This run uses the ASAP7 PDK with modified .lib files. The gates' delay, capacitance and power values were changed, so the results differ from those of the original ASAP7. The other PDK files (.lef, .gds, wire RC) are unchanged.

$ cat config.mk
export PLATFORM = asap7
export DESIGN_NAME = pc_fetch_unit
export DESIGN_NICKNAME = d
export VERILOG_FILES = /design/src/rtl/pc_fetch_unit.sv
export SDC_FILE = /design/constraint.sdc
export NUM_CORES = 1
export LEC_CHECK = 0
export BUFFER_PORTS_ARGS = -buffer_cell BUFx2_ASAP7_75t_R
export CELL_PAD_IN_SITES_DETAIL_PLACEMENT = 1
export CELL_PAD_IN_SITES_GLOBAL_PLACEMENT = 1
export CORE_MARGIN = 1.5
export CORE_UTILIZATION = 39
export CORNER = WC
export DETAILED_ROUTE_END_ITERATION = 6
export GPL_TIMING_DRIVEN = 0
export PLACE_DENSITY = 0.95
export SYNTH_ARGS = -nofsm -noshare
export SYNTH_HDL_FRONTEND = slang
export SYNTH_SLANG_ARGS = --single-unit
export WC_NLDM_LIB_FILES = /design/modified/asap7sc7p5t_AO_RVT_SS_nldm_211120.lib /design/modified/asap7sc7p5t_INVBUF_RVT_SS_nldm_220122.lib /design/modified/asap7sc7p5t_OA_RVT_SS_nldm_211120.lib /design/modified/asap7sc7p5t_SIMPLE_RVT_SS_nldm_211120.lib /design/modified/asap7sc7p5t_SEQ_RVT_SS_nldm_220123.lib
$ cat constraint.sdc
# times in ps, capacitances in fF
create_clock -name CLK -period 1570 [get_ports CLK]
set_clock_uncertainty 15 [all_clocks]
set_input_delay 314 -clock CLK [delete_from_list [all_inputs] [get_ports CLK]]
set_output_delay 314 -clock CLK [all_outputs]
set_load 1 [all_outputs]
$ cat src/rtl/pc_fetch_unit.sv
// PC register and instruction fetch front end for the LEGv8 datapath.
// Fetches the instruction at CurrentPC, holds it for decode, and loads NextPC on retire.
module pc_fetch_unit #(
  parameter int unsigned         PC_WIDTH    = 64,
  parameter int unsigned         INSTR_WIDTH = 32,
  parameter logic [PC_WIDTH-1:0] RESET_PC    = '0,
  parameter int unsigned         CNT_WIDTH   = 32
) (
  input  logic                   CLK,
  input  logic                   Reset,
  input  logic [PC_WIDTH-1:0]    NextPC,
  input  logic                   Advance,
  input  logic                   Stall,
  output logic                   IMemReq,
  output logic [PC_WIDTH-1:0]    IMemAddr,
  input  logic                   IMemReady,
  input  logic [INSTR_WIDTH-1:0] IMemData,
  output logic [PC_WIDTH-1:0]    CurrentPC,
  output logic [INSTR_WIDTH-1:0] Instruction,
  output logic                   InstrValid,
  output logic                   Misaligned,
  output logic [CNT_WIDTH-1:0]   RetireCount
);

  typedef enum logic [1:0] {
    RST,
    FETCH,
    HOLD,
    FAULT
  } state_e;

  state_e                 state_q, state_d;
  logic [PC_WIDTH-1:0]    pc_q, pc_d;
  logic [INSTR_WIDTH-1:0] instr_q, instr_d;
  logic                   valid_q, valid_d;
  logic                   mis_q, mis_d;
  logic [CNT_WIDTH-1:0]   cnt_q, cnt_d;
  logic                   retire;

  assign retire = Advance & ~Stall;

  always_ff @(posedge CLK) begin
    if (Reset) begin
      state_q <= RST;
      pc_q    <= RESET_PC;
      instr_q <= '0;
      valid_q <= 1'b0;
      mis_q   <= 1'b0;
      cnt_q   <= '0;
    end else begin
      state_q <= state_d;
      pc_q    <= pc_d;
      instr_q <= instr_d;
      valid_q <= valid_d;
      mis_q   <= mis_d;
      cnt_q   <= cnt_d;
    end
  end

  // The PC is only ever loaded from NextPC; address stays frozen while a fetch is pending.
  always_comb begin
    state_d = state_q;
    pc_d    = pc_q;
    instr_d = instr_q;
    valid_d = valid_q;
    mis_d   = mis_q;
    cnt_d   = cnt_q;
    unique case (state_q)
      RST: state_d = FETCH;
      FETCH: begin
        if (IMemReady) begin
          instr_d = IMemData;
          valid_d = 1'b1;
          state_d = HOLD;
        end
      end
      HOLD: begin
        if (retire) begin
          pc_d    = NextPC;
          valid_d = 1'b0;
          cnt_d   = cnt_q + CNT_WIDTH'(1);
          if (NextPC[1:0] != 2'b00) begin
            mis_d   = 1'b1;
            state_d = FAULT;
          end else begin
            state_d = FETCH;
          end
        end
      end
      FAULT: state_d = FAULT;
      default: state_d = RST;
    endcase
  end

  always_comb begin
    IMemReq     = (state_q == FETCH);
    IMemAddr    = pc_q;
    CurrentPC   = pc_q;
    Instruction = instr_q;
    InstrValid  = valid_q;
    Misaligned  = mis_q;
    RetireCount = cnt_q;
  end

endmodule

$ cat asap7_excerpts/config.mk
# Excerpt of asap7/config.mk
# The design's config.mk overrides what is set with ?=.
export DONT_USE_CELLS          = *x1p*_ASAP7* *xp*_ASAP7*
export DONT_USE_CELLS          += SDF* ICG*
export PLACE_DENSITY ?= 0.60
export MIN_ROUTING_LAYER       ?= M2
export MIN_CLK_ROUTING_LAYER   ?= M4
export MAX_ROUTING_LAYER       ?= M7
$ cat asap7_excerpts/tech.lef
# Excerpt of asap7/lef/asap7_tech_1x_201209.lef
LAYER M2
  TYPE ROUTING ;
  DIRECTION HORIZONTAL ;
  WIDTH 0.018 ;
  PITCH 0.045 0.036 ;
END M2
LAYER M3
  TYPE ROUTING ;
  DIRECTION VERTICAL ;
  PITCH 0.036 ;
  WIDTH 0.018 ;
END M3
LAYER M4
  TYPE ROUTING ;
  DIRECTION HORIZONTAL ;
  PITCH 0.048 ;
  WIDTH 0.024 ;
END M4
LAYER M5
  TYPE ROUTING ;
  DIRECTION VERTICAL ;
  PITCH 0.048 ;
  WIDTH 0.024 ;
END M5
LAYER M6
  TYPE ROUTING ;
  DIRECTION HORIZONTAL ;
  PITCH 0.064 ;
  WIDTH 0.032 ;
END M6
LAYER M7
  TYPE ROUTING ;
  DIRECTION VERTICAL ;
  PITCH 0.064 ;
  WIDTH 0.032 ;
  TYPE ROUTING ;
  DIRECTION VERTICAL ;
END M7
# Excerpt of asap7/lef/asap7sc7p5t_28_R_1x_220121a.lef
SITE asap7sc7p5t
  CLASS CORE ;
  SIZE 0.054 BY 0.270 ;
END asap7sc7p5t
$ cat asap7_excerpts/setRC.tcl
# Excerpt of asap7/setRC.tcl
# Resistance in kohm and capacitance in fF, per um of wire. Final timing uses extracted values instead.
set_layer_rc -layer M2 -resistance 4.62311E-02 -capacitance 1.84542E-01
set_layer_rc -layer M3 -resistance 3.63251E-02 -capacitance 1.53955E-01
set_layer_rc -layer M4 -resistance 2.03083E-02 -capacitance 1.89434E-01
set_layer_rc -layer M5 -resistance 1.93005E-02 -capacitance 1.71593E-01
set_layer_rc -layer M6 -resistance 1.18619E-02 -capacitance 1.76146E-01
set_layer_rc -layer M7 -resistance 1.25311E-02 -capacitance 1.47030E-01
set_wire_rc -signal -resistance 3.23151E-02 -capacitance 1.73323E-01
set_wire_rc -clock -resistance 5.13971E-02 -capacitance 1.44549E-01
$ cat asap7_excerpts/modified/cells.lib
/* modified .lib (not the original values) */
/* An excerpt, not the whole library; the values are the modified ones that the flow read. Cells:
   for some kinds of gate, the type with the most total area after synthesis (run 1). It also covers
   part of the worst setup path after synthesis (run 1). Delay tables are given for some arcs of
   that path, cut to the rows and columns near its slews and loads. The other tables are samples,
   cut to their first index points. All files have the units and conditions of the first. Other
   cells, attributes and tables are omitted. */
/* /design/modified/asap7sc7p5t_AO_RVT_SS_nldm_211120.lib (modified) */
library (asap7sc7p5t_AO_RVT_SS_nldm_211120) {
  delay_model : table_lookup;
  capacitive_load_unit (1,ff);
  leakage_power_unit : "1pW";
  time_unit : "1ps";
  voltage_unit : "1V";
  nom_voltage : 0.63;
  lu_table_template (delay_template_7x7_x1) {
    variable_1 : input_net_transition;
    variable_2 : total_output_net_capacitance;
  }
  cell (AOI21x1_ASAP7_75t_R) {
    area : 0.11664;
    leakage_power () {
      value : 2405.66;
    }
    pin (Y) {
      direction : output;
      function : "(!A1 * !B) + (!A2 * !B)";
      timing () {
        related_pin : "A2";
        timing_sense : negative_unate;
        timing_type : combinational;
        cell_rise (delay_template_7x7_x1) {
          index_1 ("20, 40, 80");
          index_2 ("0.36, 0.72, 1.44");
          values ( \
            "24.9645, 28.6096, 35.6347", \
            "30.3412, 34.72, 42.8597", \
            "37.5168, 42.9894, 53.1375" \
          );
        }
      }
    }
    pin (A1) {
      direction : input;
      capacitance : 1.40005;
    }
    pin (A2) {
      direction : input;
      capacitance : 1.20408;
    }
    pin (B) {
      direction : input;
      capacitance : 1.45024;
    }
  }
}
/* /design/modified/asap7sc7p5t_INVBUF_RVT_SS_nldm_220122.lib (modified) */
library (asap7sc7p5t_INVBUF_RVT_SS_nldm_211120) {
  lu_table_template (delay_template_7x7_x1) {
    variable_1 : input_net_transition;
    variable_2 : total_output_net_capacitance;
  }
  cell (BUFx2_ASAP7_75t_R) {
    area : 0.0729;
    leakage_power () {
      value : 5110.79;
    }
    pin (Y) {
      direction : output;
      function : "A";
    }
    pin (A) {
      direction : input;
      capacitance : 0.693905;
    }
  }
  cell (BUFx3_ASAP7_75t_R) {
    area : 0.08748;
    pin (Y) {
      direction : output;
      function : "A";
      timing () {
        related_pin : "A";
        timing_sense : positive_unate;
        timing_type : combinational;
        cell_fall (delay_template_7x7_x1) {
          index_1 ("20, 40, 80");
          index_2 ("1.44, 2.88, 5.76, 11.52");
          values ( \
            "37.0063, 41.1758, 48.1304, 60.4313", \
            "45.5582, 49.6961, 56.6768, 68.9726", \
            "58.5897, 63.1243, 70.4107, 82.9812" \
          );
        }
      }
    }
    pin (A) {
      direction : input;
      capacitance : 0.805159;
    }
  }
  cell (INVx1_ASAP7_75t_R) {
    area : 0.04374;
    leakage_power () {
      value : 1081.95;
    }
    pin (Y) {
      direction : output;
      function : "!A";
      timing () {
        related_pin : "A";
        timing_sense : negative_unate;
        timing_type : combinational;
        cell_fall (delay_template_7x7_x1) {
          index_1 ("5, 10, 20");
          index_2 ("2.88, 5.76, 11.52");
          values ( \
            "31.2648, 54.6346, 101.481", \
            "34.4592, 57.8073, 104.561", \
            "40.7546, 64.2084, 110.942" \
          );
        }
      }
    }
    pin (A) {
      direction : input;
      capacitance : 0.659793;
    }
  }
}
/* /design/modified/asap7sc7p5t_OA_RVT_SS_nldm_211120.lib (modified) */
library (asap7sc7p5t_OA_RVT_SS_nldm_211120) {
  lu_table_template (delay_template_7x7_x1) {
    variable_1 : input_net_transition;
    variable_2 : total_output_net_capacitance;
  }
  power_lut_template (power_template_7x7_x1) {
    variable_1 : input_transition_time;
    variable_2 : total_output_net_capacitance;
  }
  cell (OA211x2_ASAP7_75t_R) {
    area : 0.11664;
    leakage_power () {
      value : 2850.79;
    }
    pin (Y) {
      direction : output;
      function : "(A1 * B * C) + (A2 * B * C)";
      timing () {
        related_pin : "A1";
        timing_sense : positive_unate;
        timing_type : combinational;
        cell_rise (delay_template_7x7_x1) {
          index_1 ("5, 10");
          index_2 ("1.44, 2.88");
          values ( \
            "48.0491, 56.3352", \
            "49.8112, 58.077" \
          );
        }
      }
      internal_power () {
        related_pin : "C";
        when : "(!A1 * A2 * B)";
        rise_power (power_template_7x7_x1) {
          index_1 ("5, 10, 20");
          index_2 ("1.44, 2.88, 5.76");
          values ( \
            "0.139878, 0.143544, 0.148755", \
            "0.13922, 0.142897, 0.148157", \
            "0.138062, 0.14203, 0.147217" \
          );
        }
      }
    }
    pin (A1) {
      direction : input;
      capacitance : 0.470619;
    }
    pin (A2) {
      direction : input;
      capacitance : 0.500659;
    }
    pin (B) {
      direction : input;
      capacitance : 0.37954;
    }
    pin (C) {
      direction : input;
      capacitance : 0.390162;
    }
  }
}
/* /design/modified/asap7sc7p5t_SIMPLE_RVT_SS_nldm_211120.lib (modified) */
library (asap7sc7p5t_SIMPLE_RVT_SS_nldm_211120) {
  lu_table_template (delay_template_7x7_x1) {
    variable_1 : input_net_transition;
    variable_2 : total_output_net_capacitance;
  }
  power_lut_template (power_template_7x7_x1) {
    variable_1 : input_transition_time;
    variable_2 : total_output_net_capacitance;
  }
  cell (AND2x2_ASAP7_75t_R) {
    area : 0.08748;
    leakage_power () {
      value : 5533.23;
    }
    pin (Y) {
      direction : output;
      function : "(A * B)";
      timing () {
        related_pin : "A";
        timing_sense : positive_unate;
        timing_type : combinational;
        cell_rise (delay_template_7x7_x1) {
          index_1 ("5, 10");
          index_2 ("1.44, 2.88");
          values ( \
            "34.5646, 41.4951", \
            "36.3063, 43.2335" \
          );
        }
      }
    }
    pin (A) {
      direction : input;
      capacitance : 0.456446;
    }
    pin (B) {
      direction : input;
      capacitance : 0.500196;
    }
  }
  cell (NAND2x1_ASAP7_75t_R) {
    area : 0.08748;
    leakage_power () {
      value : 1856.22;
    }
    pin (Y) {
      direction : output;
      function : "(!A) + (!B)";
      timing () {
        related_pin : "A";
        timing_sense : negative_unate;
        timing_type : combinational;
        cell_rise (delay_template_7x7_x1) {
          index_1 ("5, 10, 20");
          index_2 ("0.72, 1.44, 2.88");
          values ( \
            "25.5126, 33.6023, 49.4408", \
            "28.3149, 36.4741, 52.3783", \
            "34.3445, 42.4542, 58.3589" \
          );
        }
      }
      internal_power () {
        related_pin : "B";
        rise_power (power_template_7x7_x1) {
          index_1 ("5, 10, 20");
          index_2 ("0.72, 1.44, 2.88");
          values ( \
            "0.153286, 0.15808, 0.161568", \
            "0.14699, 0.152994, 0.157152", \
            "0.142102, 0.14534, 0.151402" \
          );
        }
      }
    }
    pin (A) {
      direction : input;
      capacitance : 1.12838;
    }
    pin (B) {
      direction : input;
      capacitance : 1.12782;
    }
  }
  cell (NOR2x1_ASAP7_75t_R) {
    area : 0.08748;
    leakage_power () {
      value : 2732.11;
    }
    pin (Y) {
      direction : output;
      function : "(!A * !B)";
      timing () {
        related_pin : "A";
        timing_sense : negative_unate;
        timing_type : combinational;
        cell_rise (delay_template_7x7_x1) {
          index_1 ("5, 10, 20");
          index_2 ("0.72, 1.44");
          values ( \
            "25.5188, 34.0285", \
            "28.5055, 37.0784", \
            "33.676, 42.3129" \
          );
        }
      }
    }
    pin (A) {
      direction : input;
      capacitance : 1.15645;
    }
    pin (B) {
      direction : input;
      capacitance : 1.17545;
    }
  }
  cell (OR3x1_ASAP7_75t_R) {
    area : 0.08748;
    pin (Y) {
      direction : output;
      function : "(A) + (B) + (C)";
      timing () {
        related_pin : "A";
        timing_sense : positive_unate;
        timing_type : combinational;
        cell_fall (delay_template_7x7_x1) {
          index_1 ("20, 40");
          index_2 ("2.88, 5.76, 11.52");
          values ( \
            "84.3471, 106.994, 148.775", \
            "92.3986, 115.04, 156.852" \
          );
        }
      }
      timing () {
        related_pin : "B";
        timing_sense : positive_unate;
        timing_type : combinational;
        cell_fall (delay_template_7x7_x1) {
          index_1 ("20, 40, 80");
          index_2 ("0.72, 1.44");
          values ( \
            "66.6043, 74.6635", \
            "72.9588, 81.0393", \
            "83.9069, 92.3122" \
          );
        }
      }
    }
    pin (A) {
      direction : input;
      capacitance : 0.571146;
    }
    pin (B) {
      direction : input;
      capacitance : 0.531339;
    }
    pin (C) {
      direction : input;
      capacitance : 0.531881;
    }
  }
  cell (OR4x1_ASAP7_75t_R) {
    area : 0.10206;
    leakage_power () {
      value : 1601.07;
    }
    pin (Y) {
      direction : output;
      function : "(A) + (B) + (C) + (D)";
    }
    pin (A) {
      direction : input;
      capacitance : 0.576148;
    }
    pin (B) {
      direction : input;
      capacitance : 0.530275;
    }
    pin (C) {
      direction : input;
      capacitance : 0.526087;
    }
    pin (D) {
      direction : input;
      capacitance : 0.545944;
    }
  }
  cell (OR5x1_ASAP7_75t_R) {
    area : 0.11664;
    pin (Y) {
      direction : output;
      function : "(A) + (B) + (C) + (D) + (E)";
      timing () {
        related_pin : "C";
        timing_sense : positive_unate;
        timing_type : combinational;
        cell_fall (delay_template_7x7_x1) {
          index_1 ("40, 80, 160");
          index_2 ("1.44, 2.88");
          values ( \
            "117.676, 133.998", \
            "127.237, 143.531", \
            "141.131, 158.206" \
          );
        }
      }
    }
    pin (A) {
      direction : input;
      capacitance : 0.50238;
    }
    pin (B) {
      direction : input;
      capacitance : 0.452129;
    }
    pin (C) {
      direction : input;
      capacitance : 0.450522;
    }
    pin (D) {
      direction : input;
      capacitance : 0.451853;
    }
    pin (E) {
      direction : input;
      capacitance : 0.490537;
    }
  }
  cell (XNOR2x2_ASAP7_75t_R) {
    area : 0.16038;
    leakage_power () {
      value : 5116.74;
    }
    pin (Y) {
      direction : output;
      function : "(A * B) + (!A * !B)";
      timing () {
        related_pin : "A";
        timing_sense : positive_unate;
        timing_type : combinational;
        when : "B";
        cell_rise (delay_template_7x7_x1) {
          index_1 ("5, 10, 20");
          index_2 ("1.44, 2.88, 5.76");
          values ( \
            "45.4385, 53.8242, 68.3132", \
            "47.3243, 55.7129, 70.2033", \
            "51.0409, 59.4142, 73.9091" \
          );
        }
      }
    }
    pin (A) {
      direction : input;
      capacitance : 0.875125;
    }
    pin (B) {
      direction : input;
      capacitance : 0.833027;
    }
  }
}
/* /design/modified/asap7sc7p5t_SEQ_RVT_SS_nldm_220123.lib (modified) */
library (asap7sc7p5t_SEQ_RVT_SS_nldm_220123) {
  lu_table_template (delay_template_7x7) {
    variable_1 : input_net_transition;
    variable_2 : total_output_net_capacitance;
  }
  power_lut_template (passive_power_template_7x1) {
    variable_1 : input_transition_time;
  }
  cell (DFFHQNx1_ASAP7_75t_R) {
    area : 0.2916;
    leakage_power () {
      value : 4439.02;
    }
    pin (QN) {
      direction : output;
      function : "IQN";
      timing () {
        related_pin : "CLK";
        timing_sense : non_unate;
        timing_type : rising_edge;
        cell_rise (delay_template_7x7) {
          index_1 ("5, 10, 20");
          index_2 ("0.72, 1.44");
          values ( \
            "93.6952, 104.087", \
            "96.1527, 106.538", \
            "101.158, 111.536" \
          );
        }
      }
    }
    pin (CLK) {
      direction : input;
      capacitance : 0.602961;
      internal_power () {
        when : "(!D * !QN)";
        fall_power (passive_power_template_7x1) {
          index_1 ("5, 10, 20");
          values ( \
            "0.595719, 0.592943, 0.587535" \
          );
        }
      }
    }
    pin (D) {
      direction : input;
      capacitance : 0.70838;
    }
    ff (IQN,IQNN) {
      clocked_on : "CLK";
      next_state : "!D";
    }
  }
}
# results with the modified .lib
Word-level counts from Yosys, hierarchy flattened
Cells that the tools add are included.
{"block": "classes", "n_addsub": 1, "eq_ne": 5, "n_mux": 7, "n_bitwise": 2, "reduce_logical": 8}
{"operator": "adder 32 x 1 -> 32 bit (second input constant)", "n": 1}
{"operator": "one-hot mux 2 bit (4 select lines)", "n": 1}
{"operator": "2-to-1 mux 2 bit", "n": 3}
{"operator": "AND reduction 2 bit", "n": 3}
{"operator": "AND reduction 3 bit", "n": 2}
{"operator": "== test 2 bit (second input constant)", "n": 2}
{"operator": "nonzero test 2 bit", "n": 2}
{"operator": "== test 2 x 1 -> 1 bit (second input constant)", "n": 1}
{"operator": "zero test 2 bit", "n": 1}
{"operator": "2-to-1 mux 1 bit", "n": 2}
{"operator": "!= test 2 x 1 -> 1 bit (second input constant)", "n": 1}
{"operator": "!= test 2 bit (second input constant)", "n": 1}
{"operator": "one-hot mux 1 bit (2 select lines)", "n": 1}
{"operator": "bitwise AND 1 bit", "n": 1}
{"operator": "NOT 1 bit", "n": 1}
{"block": "word_totals", "regBits": 132}

Logic depth before layout (Yosys ltp)
Gate-level depths: netlist (run 1).
{"block": "logic_depth", "ltp_word": 4, "mapped_depth": 7}

Worst setup path before layout (run 1)
Ideal clock, no wire load.
{"block": "synth_timing", "path_type": "input -> register", "from": "input port Advance", "to": "register cnt_q[25], in the netlist RetireCount[25]", "arrival_time_ps": 749.0, "setup_slack_ps": 762.3, "path_stages": 6, "path_buffers": 1, "path_cell_list": "INVx1 -> OR5x1 -> BUFx3 -> OR3x1 -> OR3x1 -> AOI21x1"}
{"block": "synth_between", "elab_chain_len": 2}
{"item": "from (decl)", "line_no": "12", "source": "input logic Advance,"}
{"item": "bitwise AND 1 bit", "line_no": "40", "source": "assign retire = Advance & ~Stall;"}
{"item": "AND reduction 2 bit (no source line)"}
{"item": "to (signal assigned)", "line_no": "56", "source": "cnt_q <= cnt_d;"}
{"item": "to (decl)", "line_no": "37", "source": "logic [CNT_WIDTH-1:0] cnt_q, cnt_d;"}
Every way passes these cells.
A chain may end at the register's enable or synchronous reset.

Final worst setup path (run 1)
{"block": "layout_timing", "from": "register state_q[0]", "to": "output port IMemReq"}
{"block": "layout_between", "elab_chain_len": 1}
{"item": "from (decl)", "line_no": "32", "source": "state_e state_q, state_d;"}
{"item": "from (signal assigned)", "line_no": "51", "source": "state_q <= state_d;"}
{"item": "== test 2 x 1 -> 1 bit", "line_no": "96", "source": "IMemReq = (state_q == FETCH);"}
{"item": "to (decl)", "line_no": "14", "source": "output logic IMemReq,"}
Every way passes these cells.

Use of the excerpt's cells after synthesis (run 1)
{"cell_type": "DFFHQNx1", "n": 132, "total_area_um2": 38.491}
{"cell_type": "OA211x2", "n": 99, "total_area_um2": 11.547}
{"cell_type": "NAND2x1", "n": 100, "total_area_um2": 8.748}
{"cell_type": "BUFx2", "n": 102, "total_area_um2": 7.436}
{"cell_type": "INVx1", "n": 135, "total_area_um2": 5.905}
{"cell_type": "XNOR2x2", "n": 18, "total_area_um2": 2.887}
{"cell_type": "OR4x1", "n": 23, "total_area_um2": 2.347}
{"cell_type": "OR3x1", "n": 23, "total_area_um2": 2.012}
{"cell_type": "AND2x2", "n": 17, "total_area_um2": 1.487}
{"cell_type": "OR5x1", "n": 12, "total_area_um2": 1.400}
{"cell_type": "NOR2x1", "n": 6, "total_area_um2": 0.525}
{"cell_type": "AOI21x1", "n": 3, "total_area_um2": 0.350}
{"cell_type": "BUFx3", "n": 1, "total_area_um2": 0.087}
{"cell_type": "types not in the excerpt (6)", "n": 30, "total_area_um2": 3.106}
{"cell_type": "all cells", "n": 701, "total_area_um2": 86.328}

Slew, load and delay along the worst setup path after synthesis (run 1)
Ideal clock, no wire load.
{"block": "synth_launch", "path_type": "input -> register", "input_arrival_ps": 314.0}
{"cell_type": "INVx1", "pins": "A to Y", "edge_in_out": "rise to fall", "input_slew_ps": 0.0, "fanout": 5, "load_fF": 2.94, "cell_delay_ps": 28.5, "out_arrival_ps": 342.5}
{"cell_type": "OR5x1", "pins": "C to Y", "edge_in_out": "fall to fall", "input_slew_ps": 52.9, "fanout": 3, "load_fF": 1.95, "cell_delay_ps": 126.5, "out_arrival_ps": 469.1}
{"cell_type": "BUFx3", "pins": "A to Y", "edge_in_out": "fall to fall", "input_slew_ps": 58.8, "fanout": 10, "load_fF": 5.15, "cell_delay_ps": 61.6, "out_arrival_ps": 530.7}
{"cell_type": "OR3x1", "pins": "A to Y", "edge_in_out": "fall to fall", "input_slew_ps": 31.8, "fanout": 5, "load_fF": 3.93, "cell_delay_ps": 97.4, "out_arrival_ps": 628.0}
{"cell_type": "OR3x1", "pins": "B to Y", "edge_in_out": "fall to fall", "input_slew_ps": 72.6, "fanout": 1, "load_fF": 1.20, "cell_delay_ps": 87.5, "out_arrival_ps": 715.5}
{"cell_type": "AOI21x1", "pins": "A2 to Y", "edge_in_out": "fall to rise", "input_slew_ps": 36.6, "fanout": 1, "load_fF": 0.71, "cell_delay_ps": 33.5, "out_arrival_ps": 749.0}
{"block": "synth_path_end", "arrival_time_ps": 749.0, "required_time_ps": 1511.4, "setup_slack_ps": 762.3}

# results with the modified .lib
==> results of run 1 <==
-- cell usage in the layout (no fill, tap or decap), drive strengths merged --
master and instances:
DFFHQN 132, OR3 23, OR2 7, AOI21 3, OR4 23, XNOR2 19
AND3 9, OAI21 11, OR5 12, NAND2 100, NOR2 6, AOI22 1
AND2 17, INV 149, BUF 415, OA21 1, OA211 99
-- stage by stage --
step / setup slack (ps) / instances / utilization [%] / hold WS [ps]
global route: 703 / 1135 / 53.5 / 140
detailed placement: 672 / 1103 / 51.2 / 133
CTS: 720 / 1135 / 53.5 / 133
finish: 728 / 1135 / 53.5 / 132
floorplan: 762 / 701 / - / 125
global placement: 675 / 1103 / 51.2 / 129
-- power by group through the flow --
stage / Clock (mW) / Sequential, mW / Combinational (mW)
floorplan: 0 / 0.115 / 0.0135
global placement: 0 / 0.115 / 0.0246
detailed placement: 0 / 0.115 / 0.0250
CTS: 0.0961 / 0.111 / 0.0251
global route: 0.0988 / 0.111 / 0.0260
finish: 0.0954 / 0.111 / 0.0249
-- state kept, by name, summed over array words and instances, names as in the netlist --
signal	flops
RetireCount	32
InstrValid	1
Misaligned	1
Instruction	32
CurrentPC	64
state_q	2
-- routing by layer --
metal | GRT usage (%) | wire, um
M2 | 19.0 | 953
M3 | 18.8 | 1190
M4 | 3.81 | 229
M5 | 5.26 | 246
M6 | 0 | 0
M7 | 0 | 0
-- final cells by class --
| type | count | share of cell area (%) |
|---|---|---|
| timing repair buffer | 294 | 18.5 |
| sequential | 132 | 33.2 |
| buffer | 103 | 6.49 |
| tap | 108 | 2.72 |
| multi-input combinational | 331 | 29.7 |
| inverter | 135 | 5.09 |
| clock inverter | 14 | 1.04 |
| clock buffer | 18 | 3.28 |
-- cells by family (layout without fill, tap and decap cells) --
| kind of cell | count (synthesis) | count (layout) | share of synthesized area, % |
|---|---|---|---|
| simple gates | 197 | 197 | 20.8 |
| flops | 132 | 132 | 44.6 |
| xor+xnor | 19 | 19 | 3.55 |
| buf+inv | 238 | 564 | 15.6 |
| compound gates | 115 | 115 | 15.6 |
-- worst reg2reg max path, delay by kind of cell (launching register included) --
family,cells,stage delay [ps]
buffers and inverters,2,158
AND/OR/NAND/NOR,3,350
flip-flops,1,132
AO/OA/AOI/OAI,1,36
-- worst paths after layout --
kind	slack, ps	start	end	cells past startpoint
worst max-delay path	728	state_q[0]	IMemReq	3
worst min register to register	132	RetireCount[31]	RetireCount[31]	2
worst max register to register	837	state_q[0]	RetireCount[25]	6
worst min-delay path	132	RetireCount[31]	RetireCount[31]	2
==> metrics.txt, run 1 <==
H-tree levels=4; post-synth top area cell=DFFHQNx1; Starting Density=39.9%; # rows=54; Pint=0.173 mW; Vias=7238; sequential power share=47.9%; kind of critical path=register to output port; sw frac=23.5%; Post-DRT Antenna Nets=0; DP HPWL=2160 um; Yosys warnings=1; Min-Delay Path Class=register to register; Clock Latency Late Sink=177 ps; Synth top cells by count=INVx1, DFFHQNx1, BUFx2; Remaining DRCs=0; Design Power=0.231 mW; total CTS buffers=17; Period Utilization, post-route=53.7%; routability cong.=0.555; CP delay by family, top=buffers and inverters; register area share after synthesis=44.6%; Final setup viols=0; final instance area=116 sq um; CTS clock-pin slew for the worst setup and hold paths=33 ps; Yosys cell types=19; Max Clock Freq=1190 MHz; RSZ-0062 raised after global routing=no; clock group share of total power=41.3%; Die H=17.9 um; Antenna Cells=0; Area contributors post-synth=DFFHQNx1, OA211x2, NAND2x1; Placed Area=111 sq um; Overflow after GRT=0; top_reg_cell synth=DFFHQNx1; slowest stage delay, CP=133 ps; critical path arrival=513 ps; syn_nets=802; clock sink count=132; drt via density=6.38; Root Driver=BUFx4; largest net degree at the start of global routing=17; # port buffers=294; ordered list of cells on the worst path=INVx1, AND2x2, BUFx2; Power Density=1990 nW/um^2; fin nets=1115; die area=320 sq um; GRT Util Overall=9.54%; Slew Viols, Final=0; setup_tns=0 ps; # hold bufs at CTS=0; Pre-antenna DRT Iters=4; share of cells above drive strength 1=55.5%; synth-to-layout area growth=34.3%; CTS tree=done; first-pass GRT wire length=3930 um; post-synthesis cell count=701; Sequential cell area=38.5 sq um; pin slew with the least headroom to its limit=203 ps; crit end category=output port; WL/cell=2.30 um; max_slew headroom=36.5%; Routed Wire Length=2620 um; #FFs+latches synth=132; Comb power frac=10.8%; Ports=296; final hold vios=0; Die Wd=17.9 um; Async S/R FF share, synth=0%; post-CTS resize count=0; clk buf depth=2; filler cell count=1619; total leakage power=3640 nW; Tmin final=842 ps; cell area after synthesis=86.3 sq um; Setup Buffers After CTS=0; WP data required=1241 ps; Synth top area share=44.6%; crit-path max FO=6; number of max-cap violations=0; DR iter-0 viols=138; CP bufs+invs=2; number of global-route vias before repair=7240; core area=217 sq um; area taken by multi-input logic gates=34.4 sq um; Mean Syn Cell Area=0.123 sq um; VDD IR max=0.932 mV; sw power=0.0543 mW; most common cell in the netlist=INVx1; CP max stage cell=DFFHQNx1; status=finished, final reports clean; Worst Setup Start Kind=register
Note: power is estimated with default switching activity, not from simulation.
==> run 2: changes to the inputs <==
Settings changed: ABC_AREA from default to 1, CORE_UTILIZATION 39 to 34, PLACE_DENSITY 0.95 to 0.89.
Clock period 1570 ps to 680 ps, I/O delays scaled along.
# results with the modified .lib
==> run 2 against run 1 <==
Register-to-register slack worse by 750 ps. Worst setup slack worse by 680 ps. Sequential share of layout area is 3.0 points lower. Cell count increased by 13%. Power rose to 2.6 times the previous value. Critical path depth is 1 lower. Area after synthesis up 12%. Sequential power grew 130%. Hold slack worse by 120 ps. Largest power group is now clock. Critical endpoint is now RetireCount[24]. Utilization decreased by 7.4 points. Flip-flop and latch count did not move. Clock-buffer cell count up 3.
==> metrics.txt, run 2 <==
post-CTS resize count=0; top_reg_cell synth=DFFHQNx1; max reg flops=64; fin nets=1252; Overflow after GRT=0; Synth top area share=39.9%; commonest non-fill, non-tap cell in the layout=BUFx2; Final Util=46.1%; # hold bufs at CTS=0; first-pass GRT wire length=4170 um; Root Driver=BUFx4; CTS tree=done; number of global-route vias before repair=7729; Power Density=4620 nW/um^2; clock sink count=132; Die H=19.9 um; WP data required=529 ps; Final setup viols=0; Routed Wire Length=2780 um; kind of critical path=register to output port; Min-Delay Path Class=primary input to register; Starting Density=34.9%; WL/cell=2.16 um; Area contributors post-synth=DFFHQNx1, INVx1, OAI21x1; die area=394 sq um; CTS clock-pin slew for the worst setup and hold paths=36 ps; Clock Latency Late Sink=181 ps; Async S/R FF share, synth=0%; largest net degree at the start of global routing=17; DP HPWL=2320 um; most frequent cells in the layout=BUFx2, INVx1, DFFHQNx1; syn_nets=938; critical path arrival=483 ps; Ports=296; Die Wd=19.9 um; Vias=7665; Tmin final=634 ps; crit end category=output port; Post-DRT Antenna Nets=0; Worst Setup Start Kind=register; synth-to-layout area growth=32.2%; worst reg2reg path depth=8; Remaining DRCs=0; total CTS buffers=17; register area share after synthesis=39.9%; Placed Area=122 sq um; Mean Syn Cell Area=0.115 sq um; pin slew with the least headroom to its limit=140 ps; share of cells above drive strength 1=50.2%; RSZ-0062 raised after global routing=no; drt via density=5.96; Hold Path Stages=3; core area=277 sq um; cell area after synthesis=96.5 sq um; final hold vios=0; Yosys warnings=1; filler cell count=1981; Hold Slack=11.4 ps; area taken by multi-input logic gates=39.3 sq um; Slew Viols, Final=0; most common cell in the netlist=INVx1; routability cong.=0.562; GRT Util Overall=8.44%; Antenna Cells=0; status=finished, final reports clean; Max Clock Freq=1580 MHz; # port buffers=295; Period Utilization, post-route=93.2%; VDD IR max=1.39 mV; final instance area=128 sq um; clk buf depth=2; max_slew headroom=56.1%; #FFs+latches synth=132; post-synth top area cell=DFFHQNx1; post-route setup slack=46.0 ps; Setup Buffers After CTS=0; dpl ws=80.5 ps; H-tree levels=4; Yosys cell types=31; Synth top cells by count=INVx1, DFFHQNx1, AO21x1; total leakage power=4150 nW; Sequential cell area=38.5 sq um; crit-path max FO=4; number of max-cap violations=0; post-synthesis cell count=837; DR iter-0 viols=118; setup_tns=0 ps; # rows=61; Pre-antenna DRT Iters=4
[run 2: cell types whose count changed in the layout (fill, tap and decap cells not counted), moves of 15 or more]
cell,delta
OA21x2,+71
OA211x2,-97
OR4x1,-23
AO21x1,+79
OAI21x1,+64
AND3x1,+38
INVx2,+15
AND2x2,+25
XNOR2x2,-18
NAND2x1,-98
BUFx2,-25
INVx1,+68
OR3x1,-22
NOR2x1,+23
[run 2: final cells by class]
cell class | instances | share of cell area, %
Timing Repair Buffer | 295 | 16.9
Multi-Input combinational cell | 387 | 30.8
Tap cell | 122 | 2.79
Sequential cell | 132 | 30.2
Inverter | 219 | 7.78
Clock inverter | 11 | 0.708
Clock buffer | 21 | 4.01
Buffer | 99 | 6.89
[run 2: worst max-delay path, stage by stage, from the launching register on]
cell and delay, ps:
DFFHQNx1 142, INVx1 96, BUFx2 66
[run 2: final timing paths]
| path | from | endpoint | slack [ps] |
|---|---|---|---|
| setup / recovery | RetireCount[24] | RetireCount[24] | 46 |
| hold / removal | IMemData[2] | Instruction[2] | 11 |
| setup reg to reg | state_q[1] | RetireCount[28] | 91 |
| hold reg to reg | Instruction[23] | Instruction[23] | 136 |
[run 2: metrics by stage]
stage               std cells  power (mW)
detailed placement       1254       0.341
CTS                      1286       0.594
floorplan                 837       0.310
finish                   1286       0.590
global placement         1254       0.340
global route             1286       0.604
[run 2: cell families after synthesis]
logic type / after synthesis / synth area share [%]
compound gates: 237 / 25.2
buf+inv: 318 / 19.4
flops: 132 / 39.9
simple gates: 150 / 15.5
[run 2: report_power, final]
group | switching, mW | internal (mW) | leakage, nW
Clock | 0.0998 | 0.160 | 317
Combinational | 0.0325 | 0.0367 | 3350
Sequential | 0.00358 | 0.253 | 480
Total | 0.136 | 0.450 | 4150
[run 2: layer usage]
metal  up-vias  wire [um]  GRT usage, %
M6           0          0             0
M2        3951       1070          17.7
M5           0        166          3.17
M7           -          0             0
M1        3136          -             -
M3         434       1220          16.5
M4         144        326          4.00
==> run 3: changes to the inputs <==
==> constraint.sdc (replaced) <==
# times in ps, capacitances in fF
create_clock -name CLK -period 680 [get_ports CLK]
set_clock_uncertainty 15 [all_clocks]
set_input_delay 102 -clock CLK [delete_from_list [all_inputs] [get_ports CLK]]
set_output_delay 102 -clock CLK [all_outputs]
set_load 1 [all_outputs]
# results with the modified .lib
==> run 3 against run 2 <==
Global-route usage grew 1.1 points. Sequential power hardly changed. Power up 2.0%. Hold slack improved by 0.12 ps. Combinational power is 15% higher. Maximum frequency grew 5.6%. Cell count up 7.5%. Via count rose by 9.0%. Largest cell class unchanged. Utilization grew 2.5 points. Wire length increased by 14%. Highest routed layer unchanged. Clock-buffer cell count unchanged.
==> metrics.txt, run 3 (synthesis results as in run 2) <==
Routed Wire Length=3170 um; Overflow after GRT=0; Hold Slack=11.5 ps; Antenna Cells=0; Starting Density=34.9%; routability cong.=0.562; commonest non-fill, non-tap cell in the layout=BUFx2; DP HPWL=2320 um; VDD IR max=1.46 mV; Worst Setup Start Kind=register; first-pass GRT wire length=4720 um; RSZ-0062 raised after global routing=no; filler cell count=2052; Clock Latency Late Sink=181 ps; # port buffers=295; drt via density=6.05; GRT Util Overall=9.54%; number of global-route vias before repair=8519; total leakage power=4400 nW; Slew Viols, Final=0; CTS clock-pin slew for the worst setup and hold paths=36 ps; crit-path max FO=4; pin slew with the least headroom to its limit=141 ps; H-tree levels=4; total CTS buffers=17; Vias=8358; Ports=296; # rows=61; Design Power=0.602 mW; Root Driver=BUFx4; Period Utilization, post-route=88.3%; Die H=19.9 um; critical path arrival=483 ps; clock sink count=132; die area=394 sq um; Post-DRT Antenna Nets=0; Sequential cell area=38.5 sq um; Tmin final=600 ps; Setup Buffers After CTS=0; final hold vios=0; max_slew headroom=56.1%; fin nets=1348; number of max-cap violations=0; clk buf depth=2; CTS tree=done; status=finished, final reports clean; most frequent cells in the layout=BUFx2, INVx1, DFFHQNx1; area taken by multi-input logic gates=39.3 sq um; Final setup viols=0; Die Wd=19.9 um; WP data required=563 ps; share of cells above drive strength 1=54.0%; Remaining DRCs=0; setup_tns=0 ps; WL/cell=2.29 um; crit end category=output port; Min-Delay Path Class=primary input to register; max reg flops=64; Power Density=4470 nW/um^2; kind of critical path=register to output port; synth-to-layout area growth=39.5%; core area=277 sq um; Max Clock Freq=1670 MHz; Pre-antenna DRT Iters=4; DR iter-0 viols=115; largest net degree at the start of global routing=17
[run 3: worst max-delay path, stage by stage (launching register included)]
cell and delay, ps:
DFFHQNx1 142, INVx1 96, BUFx2 66
[run 3: path summary, 6_finish.rpt]
kind / depth (start not counted) / slack [ps] / to / startpoint
min reg2reg: 2 / 136 / CurrentPC[49] / CurrentPC[49]
max reg2reg: 8 / 88 / CurrentPC[13] / state_q[1]
min: 4 / 12 / Instruction[29] / IMemData[29]
max: 2 / 80 / RetireCount[24] / RetireCount[24]
[run 3: where the power goes]
group	internal, mW	switching, mW	leakage, nW	total [mW]
clock network	0.160	0.101	317	0.261
logic	0.0432	0.0368	3600	0.0835
registers	0.253	0.00371	480	0.258
[run 3: cell type report]
| type | count | share of cell area (%) |
|---|---|---|
| Buffer | 99 | 6.53 |
| Clock buffer | 21 | 3.80 |
| Clock inverter | 11 | 0.672 |
| Inverter | 219 | 7.38 |
| Multi-Input combinational cell | 387 | 29.2 |
| Sequential cell | 132 | 28.6 |
| Tap cell | 122 | 2.64 |
| Timing Repair Buffer | 391 | 21.2 |
[run 3: through the flow]
step | utilization (%) | setup WS [ps] | instance area [sq um] | cells
finish | 48.7 | 79.7 | 135 | 1382
global route | 48.7 | 59.7 | 135 | 1382
CTS | 48.7 | 73.7 | 135 | 1382
detailed placement | 44.0 | 105 | 122 | 1254
global placement | 44.0 | 110 | 122 | 1254
floorplan | - | 138 | 96.5 | 837
[run 3: what timing repair did]
item / in CTS / in global routing
hold endpoints to repair: 96 / 0
hold buffers: 96 / 0
gates resized for setup: 0 / 0
[run 3: layer usage]
layer	vias to the layer above	GRT usage [%]	wire, um
M1	3328	-	-
M7	-	0	0
M2	4377	18.6	1120
M3	512	21.0	1550
M4	141	4.17	364
M5	0	2.51	132
M6	0	0	0
